**src/rtl/alu_decode_stage_pkg.sv**
```systemverilog
// Shared ALU/funct codes and the stage state type for alu_decode_stage.
package alu_decode_stage_pkg;

  localparam int ALU_OP_W = 4;

  localparam logic [ALU_OP_W-1:0] ALU_OP_ADD = 4'd0;
  localparam logic [ALU_OP_W-1:0] ALU_OP_SUB = 4'd1;
  localparam logic [ALU_OP_W-1:0] ALU_OP_AND = 4'd2;
  localparam logic [ALU_OP_W-1:0] ALU_OP_OR  = 4'd3;
  localparam logic [ALU_OP_W-1:0] ALU_OP_XOR = 4'd4;
  localparam logic [ALU_OP_W-1:0] ALU_OP_NOR = 4'd5;
  localparam logic [ALU_OP_W-1:0] ALU_OP_SLT = 4'd6;
  localparam logic [ALU_OP_W-1:0] ALU_OP_SLL = 4'd7;
  localparam logic [ALU_OP_W-1:0] ALU_OP_SRL = 4'd8;
  localparam logic [ALU_OP_W-1:0] ALU_OP_SRA = 4'd9;

  localparam logic [1:0] MULDIV_OP_MULT  = 2'b00;
  localparam logic [1:0] MULDIV_OP_MULTU = 2'b01;
  localparam logic [1:0] MULDIV_OP_DIV   = 2'b10;
  localparam logic [1:0] MULDIV_OP_DIVU  = 2'b11;

  localparam logic [1:0] ALUOP_ADD   = 2'b00;
  localparam logic [1:0] ALUOP_SUB   = 2'b01;
  localparam logic [1:0] ALUOP_FUNCT = 2'b10;
  localparam logic [1:0] ALUOP_RSVD  = 2'b11;

  localparam logic [5:0] FUNCT_SLL   = 6'b000000;
  localparam logic [5:0] FUNCT_SRL   = 6'b000010;
  localparam logic [5:0] FUNCT_SRA   = 6'b000011;
  localparam logic [5:0] FUNCT_MULT  = 6'b011000;
  localparam logic [5:0] FUNCT_MULTU = 6'b011001;
  localparam logic [5:0] FUNCT_DIV   = 6'b011010;
  localparam logic [5:0] FUNCT_DIVU  = 6'b011011;
  localparam logic [5:0] FUNCT_ADD   = 6'b100000;
  localparam logic [5:0] FUNCT_SUB   = 6'b100010;
  localparam logic [5:0] FUNCT_AND   = 6'b100100;
  localparam logic [5:0] FUNCT_OR    = 6'b100101;
  localparam logic [5:0] FUNCT_XOR   = 6'b100110;
  localparam logic [5:0] FUNCT_NOR   = 6'b100111;
  localparam logic [5:0] FUNCT_SLT   = 6'b101010;

  typedef enum logic [1:0] {
    ST_IDLE = 2'd0,
    ST_HOLD = 2'd1,
    ST_BUSY = 2'd2
  } state_t;

  function automatic int max_int(input int a, input int b);
    return (a > b) ? a : b;
  endfunction

endpackage

```
**src/rtl/alu_decoder.sv**
```systemverilog
// Combinational ALUOp/Funct to ALU_OP_* mapping; anything unmapped falls back to ADD.
module alu_decoder
  import alu_decode_stage_pkg::*;
(
  input  logic [1:0]          alu_op,
  input  logic [5:0]          funct,
  output logic [ALU_OP_W-1:0] alu_ctrl
);

  always_comb begin
    alu_ctrl = ALU_OP_ADD;
    case (alu_op)
      ALUOP_ADD: alu_ctrl = ALU_OP_ADD;
      ALUOP_SUB: alu_ctrl = ALU_OP_SUB;
      ALUOP_FUNCT: begin
        case (funct)
          FUNCT_AND: alu_ctrl = ALU_OP_AND;
          FUNCT_OR:  alu_ctrl = ALU_OP_OR;
          FUNCT_XOR: alu_ctrl = ALU_OP_XOR;
          FUNCT_NOR: alu_ctrl = ALU_OP_NOR;
          FUNCT_SLL: alu_ctrl = ALU_OP_SLL;
          FUNCT_SRL: alu_ctrl = ALU_OP_SRL;
          FUNCT_SRA: alu_ctrl = ALU_OP_SRA;
          FUNCT_SLT: alu_ctrl = ALU_OP_SLT;
          FUNCT_ADD: alu_ctrl = ALU_OP_ADD;
          FUNCT_SUB: alu_ctrl = ALU_OP_SUB;
          default:   alu_ctrl = ALU_OP_ADD;
        endcase
      end
      default: alu_ctrl = ALU_OP_ADD;
    endcase
  end

endmodule

```
**src/rtl/alu_decode_stage.sv**
```systemverilog
// Registered, valid/ready ALU decode stage that also launches and waits out mul/div ops.
// state | meaning: IDLE nothing held | HOLD entry presented to execute | BUSY mul/div latency running
module alu_decode_stage
  import alu_decode_stage_pkg::*;
#(
  parameter int CTRL_W  = 4,
  parameter int MUL_LAT = 4,
  parameter int DIV_LAT = 32
) (
  input  logic              clk,
  input  logic              rstb,
  input  logic              in_valid,
  output logic              in_ready,
  input  logic [1:0]        ALUOp,
  input  logic [5:0]        Funct,
  output logic              out_valid,
  input  logic              out_ready,
  output logic [CTRL_W-1:0] ALUControl,
  output logic              is_muldiv,
  output logic              illegal,
  output logic              muldiv_start,
  output logic [1:0]        muldiv_op,
  output logic              muldiv_busy
);

  localparam int CNT_W = $clog2(max_int(MUL_LAT, DIV_LAT)) + 1;
  localparam logic [CNT_W-1:0] MUL_CNT = CNT_W'(MUL_LAT - 1);
  localparam logic [CNT_W-1:0] DIV_CNT = CNT_W'(DIV_LAT - 1);

  state_t state, state_next;

  logic [ALU_OP_W-1:0] dec_ctrl;
  logic                dec_md;
  logic                dec_ill;
  logic [1:0]          dec_op;
  logic [CTRL_W-1:0]   ctrl_next;
  logic                accept;

  logic [CTRL_W-1:0] ctrl_q;
  logic              md_q;
  logic              ill_q;
  logic [1:0]        md_op_q;
  logic              start_q;
  logic              busy_q;
  logic [CNT_W-1:0]  cnt;

  alu_decoder u_alu_decoder (
    .alu_op   (ALUOp),
    .funct    (Funct),
    .alu_ctrl (dec_ctrl)
  );

  always_comb begin
    dec_md  = 1'b0;
    dec_ill = 1'b0;
    dec_op  = MULDIV_OP_MULT;
    case (ALUOp)
      ALUOP_FUNCT: begin
        case (Funct)
          FUNCT_MULT:  begin dec_md = 1'b1; dec_op = MULDIV_OP_MULT;  end
          FUNCT_MULTU: begin dec_md = 1'b1; dec_op = MULDIV_OP_MULTU; end
          FUNCT_DIV:   begin dec_md = 1'b1; dec_op = MULDIV_OP_DIV;   end
          FUNCT_DIVU:  begin dec_md = 1'b1; dec_op = MULDIV_OP_DIVU;  end
          FUNCT_AND, FUNCT_OR, FUNCT_XOR, FUNCT_NOR, FUNCT_SLL,
          FUNCT_SRL, FUNCT_SRA, FUNCT_SLT, FUNCT_ADD, FUNCT_SUB: dec_ill = 1'b0;
          default: dec_ill = 1'b1;
        endcase
      end
      ALUOP_RSVD: dec_ill = 1'b1;
      default:    dec_ill = 1'b0;
    endcase
  end

  assign ctrl_next = (dec_md || dec_ill) ? CTRL_W'(ALU_OP_ADD) : CTRL_W'(dec_ctrl);
  assign in_ready  = (state == ST_IDLE) || ((state == ST_HOLD) && out_ready);
  assign accept    = in_valid && in_ready;

  // BUSY outlives busy_q by one cycle: the result slot opens the cycle after the counter ends.
  always_comb begin
    state_next = state;
    case (state)
      ST_IDLE, ST_HOLD: begin
        if (accept) begin
          state_next = dec_md ? ST_BUSY : ST_HOLD;
        end else if ((state == ST_HOLD) && out_ready) begin
          state_next = ST_IDLE;
        end
      end
      ST_BUSY: begin
        if (!busy_q) state_next = ST_HOLD;
      end
      default: state_next = ST_IDLE;
    endcase
  end

  always_ff @(posedge clk or negedge rstb) begin
    if (!rstb) begin
      state   <= ST_IDLE;
      ctrl_q  <= '0;
      md_q    <= 1'b0;
      ill_q   <= 1'b0;
      md_op_q <= 2'b00;
      start_q <= 1'b0;
      busy_q  <= 1'b0;
      cnt     <= '0;
    end else begin
      state   <= state_next;
      start_q <= accept && dec_md;
      if (accept) begin
        ctrl_q <= ctrl_next;
        md_q   <= dec_md;
        ill_q  <= dec_ill;
        if (dec_md) begin
          md_op_q <= dec_op;
          busy_q  <= 1'b1;
          cnt     <= dec_op[1] ? DIV_CNT : MUL_CNT;
        end
      end else if ((state == ST_BUSY) && busy_q) begin
        if (cnt == '0) begin
          busy_q <= 1'b0;
        end else begin
          cnt <= cnt - 1'b1;
        end
      end
    end
  end

  assign out_valid    = (state == ST_HOLD);
  assign ALUControl   = ctrl_q;
  assign is_muldiv    = md_q;
  assign illegal      = ill_q;
  assign muldiv_start = start_q;
  assign muldiv_op    = md_op_q;
  assign muldiv_busy  = busy_q;

endmodule
```
**config.mk**
```make
export PLATFORM = ihp-sg13g2
export DESIGN_NAME = alu_decode_stage
export DESIGN_NICKNAME = d
export VERILOG_FILES = /design/src/rtl/alu_decode_stage_pkg.sv /design/src/rtl/alu_decoder.sv /design/src/rtl/alu_decode_stage.sv
export SDC_FILE = /design/constraint.sdc
export NUM_CORES = 1
export LEC_CHECK = 0
export ABC_CLOCK_PERIOD_IN_PS = 1400
export BUFFER_PORTS_ARGS = -buffer_cell sg13g2_buf_2
export CAP_MARGIN = 25
export CORE_AREA = 25 25 91 120
export CTS_CLUSTER_DIAMETER = 60
export DETAILED_ROUTE_END_ITERATION = 16
export DIE_AREA = 0 0 116 145
export GPL_ROUTABILITY_DRIVEN = 0
export PLACE_DENSITY_LB_ADDON = 0.25
export SYNTH_ARGS = -nofsm -noshare
export SYNTH_HDL_FRONTEND = slang
export SYNTH_SLANG_ARGS = --single-unit
```
**constraint.sdc**
```tcl
create_clock -name clk -period 1.4 [get_ports clk]
set_clock_uncertainty 0.2 [all_clocks]
set_input_delay 0.14 -clock clk [delete_from_list [all_inputs] [get_ports clk]]
set_output_delay 0.14 -clock clk [all_outputs]
set_load 0.05 [all_outputs]
```
==> results of run 1 <==
[Yosys cell counts (all sizes together) (3+ instances only)]
cell type / count
nand3: 8
nand2: 11
o21ai: 16
nor2b: 5
nor2: 9
nand4: 3
nor3: 4
nand2b: 6
inv: 7
dfrbpq: 18
a21oi: 11
nand3b: 3
[metrics by stage]
| step | setup slack [ns] | utilization, % | power (mW) |
|---|---|---|---|
| floorplan | 0.261 | - | 0.846 |
| global placement | 0.0893 | 34.1 | 0.908 |
| detailed placement | 0.0127 | 34.1 | 0.909 |
| CTS | 0.0826 | 37.7 | 1.17 |
| global route | 0.00182 | 37.7 | 1.21 |
| finish | 0.0787 | 37.7 | 1.16 |
[final cells by class]
cell class	count	area, µm²
Clock buffer	5	72.6
Clock inverter	2	10.9
Fill cell	390	3690
Inverter	7	38.1
Multi-Input combinational cell	88	827
Sequential cell	18	882
Timing Repair Buffer	40	405
[placed cells by master, fill, tap and decap left out, types with 2 or more instances in the layout]
master         instances
a21o_1                 2
buf_2                 23
or2_1                  2
dlygate4sd3_1          8
nand2b_1               6
nor2_1                 7
buf_1                  9
nor3_1                 4
nor2_2                 2
buf_4                  5
nand3b_1               3
o21ai_1               16
inv_1                  9
nor2b_1                4
a21oi_1               11
dfrbpq_1              18
nand4_1                3
a22oi_1                2
nand3_1                8
nand2_1               11
[worst max path at each step]
stage | start | end | cells past startpoint
after floorplan | ALUOp[1] | muldiv_op[0]$_DFFE_PN0P_ | 4
after global placement | Funct[2] | cnt[4]$_DFFE_PN0P_ | 6
after detailed placement | Funct[2] | cnt[4]$_DFFE_PN0P_ | 6
after CTS | in_valid | cnt[4]$_DFFE_PN0P_ | 6
after global routing | in_valid | cnt[4]$_DFFE_PN0P_ | 6
final | in_valid | cnt[4]$_DFFE_PN0P_ | 6
[flip-flops by register name (all words and copies together) (netlist names)]
register / cells
cnt: 6
ALUControl: 4
muldiv_op: 2
state: 2
illegal: 1
is_muldiv: 1
muldiv_busy: 1
muldiv_start: 1
[per-layer routing]
metal,global-route usage [%],part of all wire (%)
Metal5,0,0
Metal4,0,1.1
Metal3,4.94,44
Metal2,7.97,54
[kinds of logic after synthesis]
kind of cell / share of synthesized area, %
flops: 49.8
buf+inv: 3.48
compound gates: 16.5
xor+xnor: 0.820
simple gates: 28.4
mux: 1.02
[power groups by stage]
| stage | sequential [mW] | combinational, mW | clock [mW] |
|---|---|---|---|
| 2_1_floorplan | 0.782 | 0.0646 | 0 |
| 6_report | 0.742 | 0.171 | 0.250 |
| 5_1_grt | 0.746 | 0.185 | 0.279 |
| 3_5_place_dp | 0.749 | 0.159 | 0 |
| 4_1_cts | 0.742 | 0.172 | 0.258 |
| 3_3_place_gp | 0.749 | 0.159 | 0 |
[critical path: stages]
cell and delay [ns]:
dlygate4sd3_1 0.34, buf_2 0.08, nand3_1 0.20, nor2_2 0.22, nand3b_1 0.12, nand3_1 0.07
==> impl_metrics.ini, run 1 <==
[power_and_ir_drop]
p_comb_share_pct = 14.7
pwr-share-clk_pct = 21.5
ir_drop_uv = 3980
p_int_mw = 0.927
switching_share_pct = 20.3
power.static_leakage_nw = 240
p_sw_mw = 0.236
pwr-share-seq_pct = 63.8
power_density_nw_per_um2 = 520

[flow_run]
maxCapViolCount = 0

[setup_path]
cp.required_ns = 1.26
r2r-end = cnt[2]$_DFFE_PN0P_
crit_type = in2reg
reg2reg_from = state[1]$_DFFE_PN0P_
r2r_slack_ns = 0.18
cp-start-kind = input pin
critical_path_arrival_ns = 1.18
end_kind = flop
worstPathMaxFanout = 8
reg2reg_depth = 5

[drt]
drc = 0
route.metal4.wl_um = 42
first_pass_iters = 4
via_count = 952
dr.first_iter.drc_count = 32
wl_metal3_um = 1660
postRouteAntennaNets = 0
wl_metal2_um = 2040
avgViaCountPerCell = 5.95
wl_per_cell_um = 23.4
routed_wl_um = 3740

[clocking]
cts_setup_buffers = 0
cts_resized = 0
cts_buffers = 5
clk_pin_slew_ns = 0.04
clockBufferDepth = 2
cts.root.buffer_cell = buf_4
clk-insertion-delay-late_ns = 0.18
htree_levels = 2
cts_tree = done
ctsHoldBuffers = 8
cts.sinks = 18

[yosys]
synthesis.nets = 127
netlist.area_leader.share_pct = 49.8
synth_cells = 115
syn_avg_cell_area_um2 = 15.4
ys_seq_elements = 18
yosys_warnings = 1
netlist_area_um2 = 1770
synthFlopType = dfrbpq_1
synth_area_leader_cell = dfrbpq_1
netlist_top_cells_area = dfrbpq_1 (50%), o21ai_1 (8.2%), a21oi_1 (5.6%)
ys_types = 25
seq_area_frac_synth_pct = 49.8

[place]
place_area_um2 = 2020
dp_hpwl_um = 3020
dp_cells = 145
portBuffers = 23

[layout]
nets = 172
design_area_um2 = 2240
drive_gt1_share_pct = 20.0
fin_cells = 160
antenna_cells = 0
areaGrowthSynthToFinish_pct = 26.2

[die]
initial_utilization_pct = 29.9
dieArea_um2 = 16800
die_y_um = 145
tap_cells = 0
core_area_um2 = 5920
rows = 24
boundaryPins = 24
die_w_um = 116

[timing]
rsz0062_at_grt = no
fmax_mhz = 757
finalCritPeriodShare_pct = 94.4
finalSetupViolCount = 0
maxSlewViolCount = 0
fin_setup_tns_ns = 0
min_period_ns = 1.32
worst_pin_slew_ns = 0.271
drv_fanout = 0
whs_ns = 0.0211
finalHoldViolations = 0
max_slew_margin_pct = 89.2

[worst_hold_path]
min_to = ALUControl[3]$_DFFE_PN0P_
hold_path.class = in2reg
worstHoldPathCells = 4
min-delay-start = ALUOp[0]

[global_route]
antenna_found_initial = 0
grt_pass1_wl_um = 5940
grt.overflow.total = 0
track_usage_pct = 3.14
grt_pass1_vias = 948
grt_max_degree = 9

[outcome]
status = completed
No activity file was read; power rests on OpenSTA's default activity.
==> run 2: changes to the inputs <==
--- a/config.mk
+++ b/config.mk
@@ -9,10 +9,12 @@
 export BUFFER_PORTS_ARGS = -buffer_cell sg13g2_buf_2
 export CAP_MARGIN = 25
 export CORE_AREA = 25 25 91 120
+export CTS_BUF_LIST = sg13g2_buf_8 sg13g2_buf_16
 export CTS_CLUSTER_DIAMETER = 60
 export DETAILED_ROUTE_END_ITERATION = 16
 export DIE_AREA = 0 0 116 145
 export GPL_ROUTABILITY_DRIVEN = 0
+export GPL_TIMING_DRIVEN = 0
 export PLACE_DENSITY_LB_ADDON = 0.25
 export SYNTH_ARGS = -nofsm -noshare
 export SYNTH_HDL_FRONTEND = slang
==> impl_metrics.ini, run 2 (synthesized netlist as in run 1, its figures left out) <==
[setup_path]
path_cells = nand2b_1, nand3_1, buf_4, buf_2, nor2_2, buf_2, nor2_1, a22oi_1
worst-path-buf-inv = 3
critical_path_arrival_ns = 1.04
cp_common_cell = buf_2
end_kind = flop
worstPathMaxFanout = 8
cpLargestDelayFamily = buffers and inverters
crit_type = reg2reg
cp_slowest_cell = dfrbpq_1
reg2reg_from = state[0]$_DFFE_PN0P_
cp-startpoint = state[0]$_DFFE_PN0P_
cp-start-kind = flop
cp_slowest_stage_delay_ns = 0.19
cp.required_ns = 1.21

[timing]
min_period_ns = 1.23
finalHoldViolations = 0
maxSlewViolCount = 0
drv_fanout = 0
finalCritPeriodShare_pct = 88.1
max_slew_margin_pct = 90.2
worst_pin_slew_ns = 0.246
finalSetupViolCount = 0
rsz0062_at_grt = no
fmax_mhz = 811
fin_setup_tns_ns = 0

[power_and_ir_drop]
power_mw = 1.32
ir_drop_uv = 4710
p_comb_share_pct = 12.6
pwr-share-clk_pct = 31.0
power_density_nw_per_um2 = 590
switching_share_pct = 19.9
p_sw_mw = 0.262
p_int_mw = 1.06
power.static_leakage_nw = 240
pwr-share-seq_pct = 56.4

[flow_run]
maxCapViolCount = 0

[clocking]
cts_buffers = 5
cts.root.buffer_cell = buf_8
clk_pin_slew_ns = 0.03
cts.sinks = 18
clk-insertion-delay-late_ns = 0.14
clockBufferDepth = 2
htree_levels = 2
cts_tree = done

[worst_hold_path]
min-delay-start = Funct[3]
hold_path.class = in2reg

[layout]
fill_cells = 393
layout_commonest_cell = buf_2
multiInputGateArea_um2 = 827
postLayoutCoreUtil_pct = 37.7
fin_cells = 158
drive_gt1_share_pct = 23.4
regArea_um2 = 882
layout.cells.most_common_list = buf_2 (26), dfrbpq_1 (18), o21ai_1 (16)
largest_reg_flops = 6
regMostFlops = cnt
nets = 170
areaGrowthSynthToFinish_pct = 26.0
antenna_cells = 0

[drt]
first_pass_iters = 4
drc = 0
avgViaCountPerCell = 6.04
wl_per_cell_um = 24.5
postRouteAntennaNets = 0
top_layer = Metal4
routed_wl_um = 3870
via_count = 954
wl_metal2_um = 2130
wl_metal3_um = 1650
route.metal4.wl_um = 92
dr.first_iter.drc_count = 53

[die]
initial_utilization_pct = 29.9
dieArea_um2 = 16800
boundaryPins = 24
rows = 24
die_w_um = 116
tap_cells = 0
die_y_um = 145
core_area_um2 = 5920

[place]
dp_hpwl_um = 3010
portBuffers = 23
dp_cells = 142

[global_route]
track_usage_pct = 3.32
grt.overflow.total = 0
grt_pass1_vias = 958
grt_pass1_wl_um = 6160
antenna_found_initial = 0
grt_max_degree = 9

[outcome]
status = completed
## run 2: path summary, 6_finish.rpt
kind,endpoint,slack [ns],depth (start not counted)
max reg2reg,cnt[1]$_DFFE_PN0P_,0.17,8
max,cnt[1]$_DFFE_PN0P_,0.17,8
min,ALUControl[1]$_DFFE_PN0P_,0.03,3
min in group asynchronous,cnt[1]$_DFFE_PN0P_,0.37,2
max in group asynchronous,illegal$_DFFE_PN0P_,0.33,3
min reg2reg,illegal$_DFFE_PN0P_,0.08,2
## run 2: tightest hold or removal path, cell delays in order
cell and delay [ns]:
buf_2 0.06, a21oi_1 0.07, o21ai_1 0.05
## run 2: area by class of cell
type | instances | area share (%)
sequential | 18 | 39.5
multi-input combinational | 88 | 37.1
timing repair buffer | 36 | 14.9
clock buffer | 5 | 5.28
inverter | 7 | 1.71
buffer | 2 | 1.06
clock inverter | 2 | 0.488
## run 2: timing repair
| action | CTS | global route |
|---|---|---|
| hold buffers | 2 | 0 |
| hold endpoints to repair | 3 | 0 |
| setup buffers | 0 | 7 |
| resized for setup | 0 | 1 |
| setup endpoints to repair | 0 | 8 |
## run 2: power groups by stage
stage          clock, mW  sequential (mW)  combinational, mW
2_1_floorplan          0            0.782             0.0646
3_5_place_dp           0            0.749              0.163
5_1_grt            0.438            0.747              0.182
4_1_cts            0.418            0.743              0.167
3_3_place_gp           0            0.747              0.158
6_report           0.408            0.743              0.166
## run 2: through the flow
stage          setup slack (ns)  hold WS [ns]  area, µm²
2_1_floorplan             0.261        0.0370       1770
3_3_place_gp             -0.105        0.0709       1980
3_5_place_dp             -0.134        0.0772       2010
4_1_cts                  0.0129        0.0179       2170
5_1_grt                  0.0258        0.0233       2230
6_report                  0.167        0.0261       2230
## run 2: routing by layer
metal	GRT usage, %	vias up
Metal1	-	500
Metal2	8.35	434
Metal3	5.27	20
Metal4	0	0
Metal5	0	-
==> run 3: changes to the inputs <==
--- a/config.mk
+++ b/config.mk
@@ -6,16 +6,18 @@
 export NUM_CORES = 1
 export LEC_CHECK = 0
 export ABC_CLOCK_PERIOD_IN_PS = 1400
-export BUFFER_PORTS_ARGS = -buffer_cell sg13g2_buf_2
 export CAP_MARGIN = 25
 export CORE_AREA = 25 25 91 120
 export CTS_BUF_LIST = sg13g2_buf_8 sg13g2_buf_16
 export CTS_CLUSTER_DIAMETER = 60
 export DETAILED_ROUTE_END_ITERATION = 16
 export DIE_AREA = 0 0 116 145
+export DONT_BUFFER_PORTS = 1
 export GPL_ROUTABILITY_DRIVEN = 0
 export GPL_TIMING_DRIVEN = 0
+export MAX_ROUTING_LAYER = Metal4
 export PLACE_DENSITY_LB_ADDON = 0.25
 export SYNTH_ARGS = -nofsm -noshare
 export SYNTH_HDL_FRONTEND = slang
 export SYNTH_SLANG_ARGS = --single-unit
+export TNS_END_PERCENT = 100
==> impl_metrics.ini, run 3 (synthesized netlist as in run 1, its figures left out) <==
[clocking]
cts_resized = 0
clk_pin_slew_ns = 0.03
cts_tree = done
cts_buffers = 5
clk-insertion-delay-late_ns = 0.14
clockBufferDepth = 2
htree_levels = 2
cts.sinks = 18
cts.root.buffer_cell = buf_8

[drt]
first_pass_iters = 4
drc = 0
postRouteAntennaNets = 0
dr.first_iter.drc_count = 30
avgViaCountPerCell = 6.32
wl_metal3_um = 1700
wl_per_cell_um = 26.9
route.metal4.wl_um = 71
via_count = 904
wl_metal2_um = 2070
routed_wl_um = 3850

[setup_path]
path_depth = 7
cp-startpoint = state[0]$_DFFE_PN0P_
reg2reg_depth = 7
critical_path_arrival_ns = 1.09
path_cells = nand2b_1, nand3_1, buf_4, buf_1, or3_2, o21ai_1, a21o_1
worst-path-buf-inv = 2
worstPathMaxFanout = 8
reg2reg_from = state[0]$_DFFE_PN0P_
cp.required_ns = 1.22
cpLargestDelayFamily = simple AND/OR/NAND/NOR gates
cp_slowest_stage_delay_ns = 0.23
cp_slowest_cell = or3_2
cp-endpoint = cnt[3]$_DFFE_PN0P_
r2r_slack_ns = 0.14
end_kind = flop
r2r-end = cnt[3]$_DFFE_PN0P_
cp-start-kind = flop
crit_type = reg2reg

[layout]
layout.cells.most_common_list = dfrbpq_1 (18), o21ai_1 (16), dlygate4sd3_1 (12)
layout_commonest_cell = dfrbpq_1
fill_cells = 407
largest_reg_flops = 6
nets = 155
drive_gt1_share_pct = 8.39
regArea_um2 = 882
areaGrowthSynthToFinish_pct = 22.1
antenna_cells = 0
regMostFlops = cnt
multiInputGateArea_um2 = 827

[global_route]
track_usage_pct = 4.35
antenna_found_initial = 0
grt_pass1_wl_um = 5700
grt.overflow.total = 0
grt_pass1_vias = 858
grt_max_degree = 19

[timing]
max_slew_margin_pct = 81.9
finalCritPeriodShare_pct = 90.2
whs_ns = 0.00952
finalHoldViolations = 0
drv_fanout = 0
rsz0062_at_grt = no
fin_setup_tns_ns = 0
fmax_mhz = 791
finalSetupViolCount = 0
min_period_ns = 1.26
worst_pin_slew_ns = 0.454
maxSlewViolCount = 0

[die]
die_y_um = 145
initial_utilization_pct = 29.9
tap_cells = 0
dieArea_um2 = 16800
core_area_um2 = 5920
die_w_um = 116
rows = 24
boundaryPins = 24

[power_and_ir_drop]
power_density_nw_per_um2 = 599
ir_drop_uv = 3220
power_mw = 1.30
power.static_leakage_nw = 242

[worst_hold_path]
hold_path.class = in2reg

[place]
portBuffers = 0
dp_hpwl_um = 2760

[outcome]
status = completed

[flow_run]
maxCapViolCount = 0
## run 3: cell count changes in the layout (fill, tap and decap cells not counted), sizes merged
| cell | before | now |
|---|---|---|
| buf | 41 | 16 |
| dlygate4sd3 | 2 | 12 |
## run 3: worst min-delay path by stage
stage	start	to	depth (start not counted)
after floorplan	rstb	ALUControl[0]$_DFFE_PN0P_	0
after global placement	rstb	state[0]$_DFFE_PN0P_	0
after detailed placement	rstb	state[1]$_DFFE_PN0P_	0
after CTS	Funct[5]	ALUControl[0]$_DFFE_PN0P_	3
after global routing	Funct[5]	ALUControl[0]$_DFFE_PN0P_	3
final	Funct[5]	ALUControl[0]$_DFFE_PN0P_	3
## run 3: power breakdown
part,switching (mW),internal (mW)
Clock,0.139,0.267
Sequential,0.0570,0.726
Combinational,0.0513,0.0556
## run 3: timing repair
| item | 4_1_cts | 5_1_grt |
|---|---|---|
| endpoints found under the hold margin | 25 | 0 |
| setup endpoints to repair | 0 | 4 |
| hold buffers | 12 | 0 |
| setup buffers | 0 | 6 |
## run 3: cell type report
type                            count  area share [%]
Clock inverter                      2           0.503
Inverter                            7            1.76
Clock buffer                        5            5.45
Timing Repair Buffer               21            12.2
Sequential cell                    18            40.8
Buffer                              2            1.09
Multi-Input combinational cell     88            38.3
## run 3: tightest hold or removal path, stage by stage
cell and delay, ns:
nor2_2 0.03, a22oi_1 0.07, o21ai_1 0.06
## run 3: layer usage
metal	global-route usage, %	share of wire [%]	vias up
Metal5	-	0	-
Metal4	0	1.8	0
Metal3	5.10	44	18
Metal2	7.70	54	415
Metal1	-	-	471
## run 3: per-stage QoR
stage,area [µm²],cells,util (%),setup slack [ns]
6_report,2160,143,36.5,0.137
3_5_place_dp,1780,116,30.0,0.00713
3_3_place_gp,1770,115,29.9,-0.0132
4_1_cts,2100,135,35.5,0.0753
2_1_floorplan,1770,115,-,0.261
5_1_grt,2160,143,36.5,0.0329
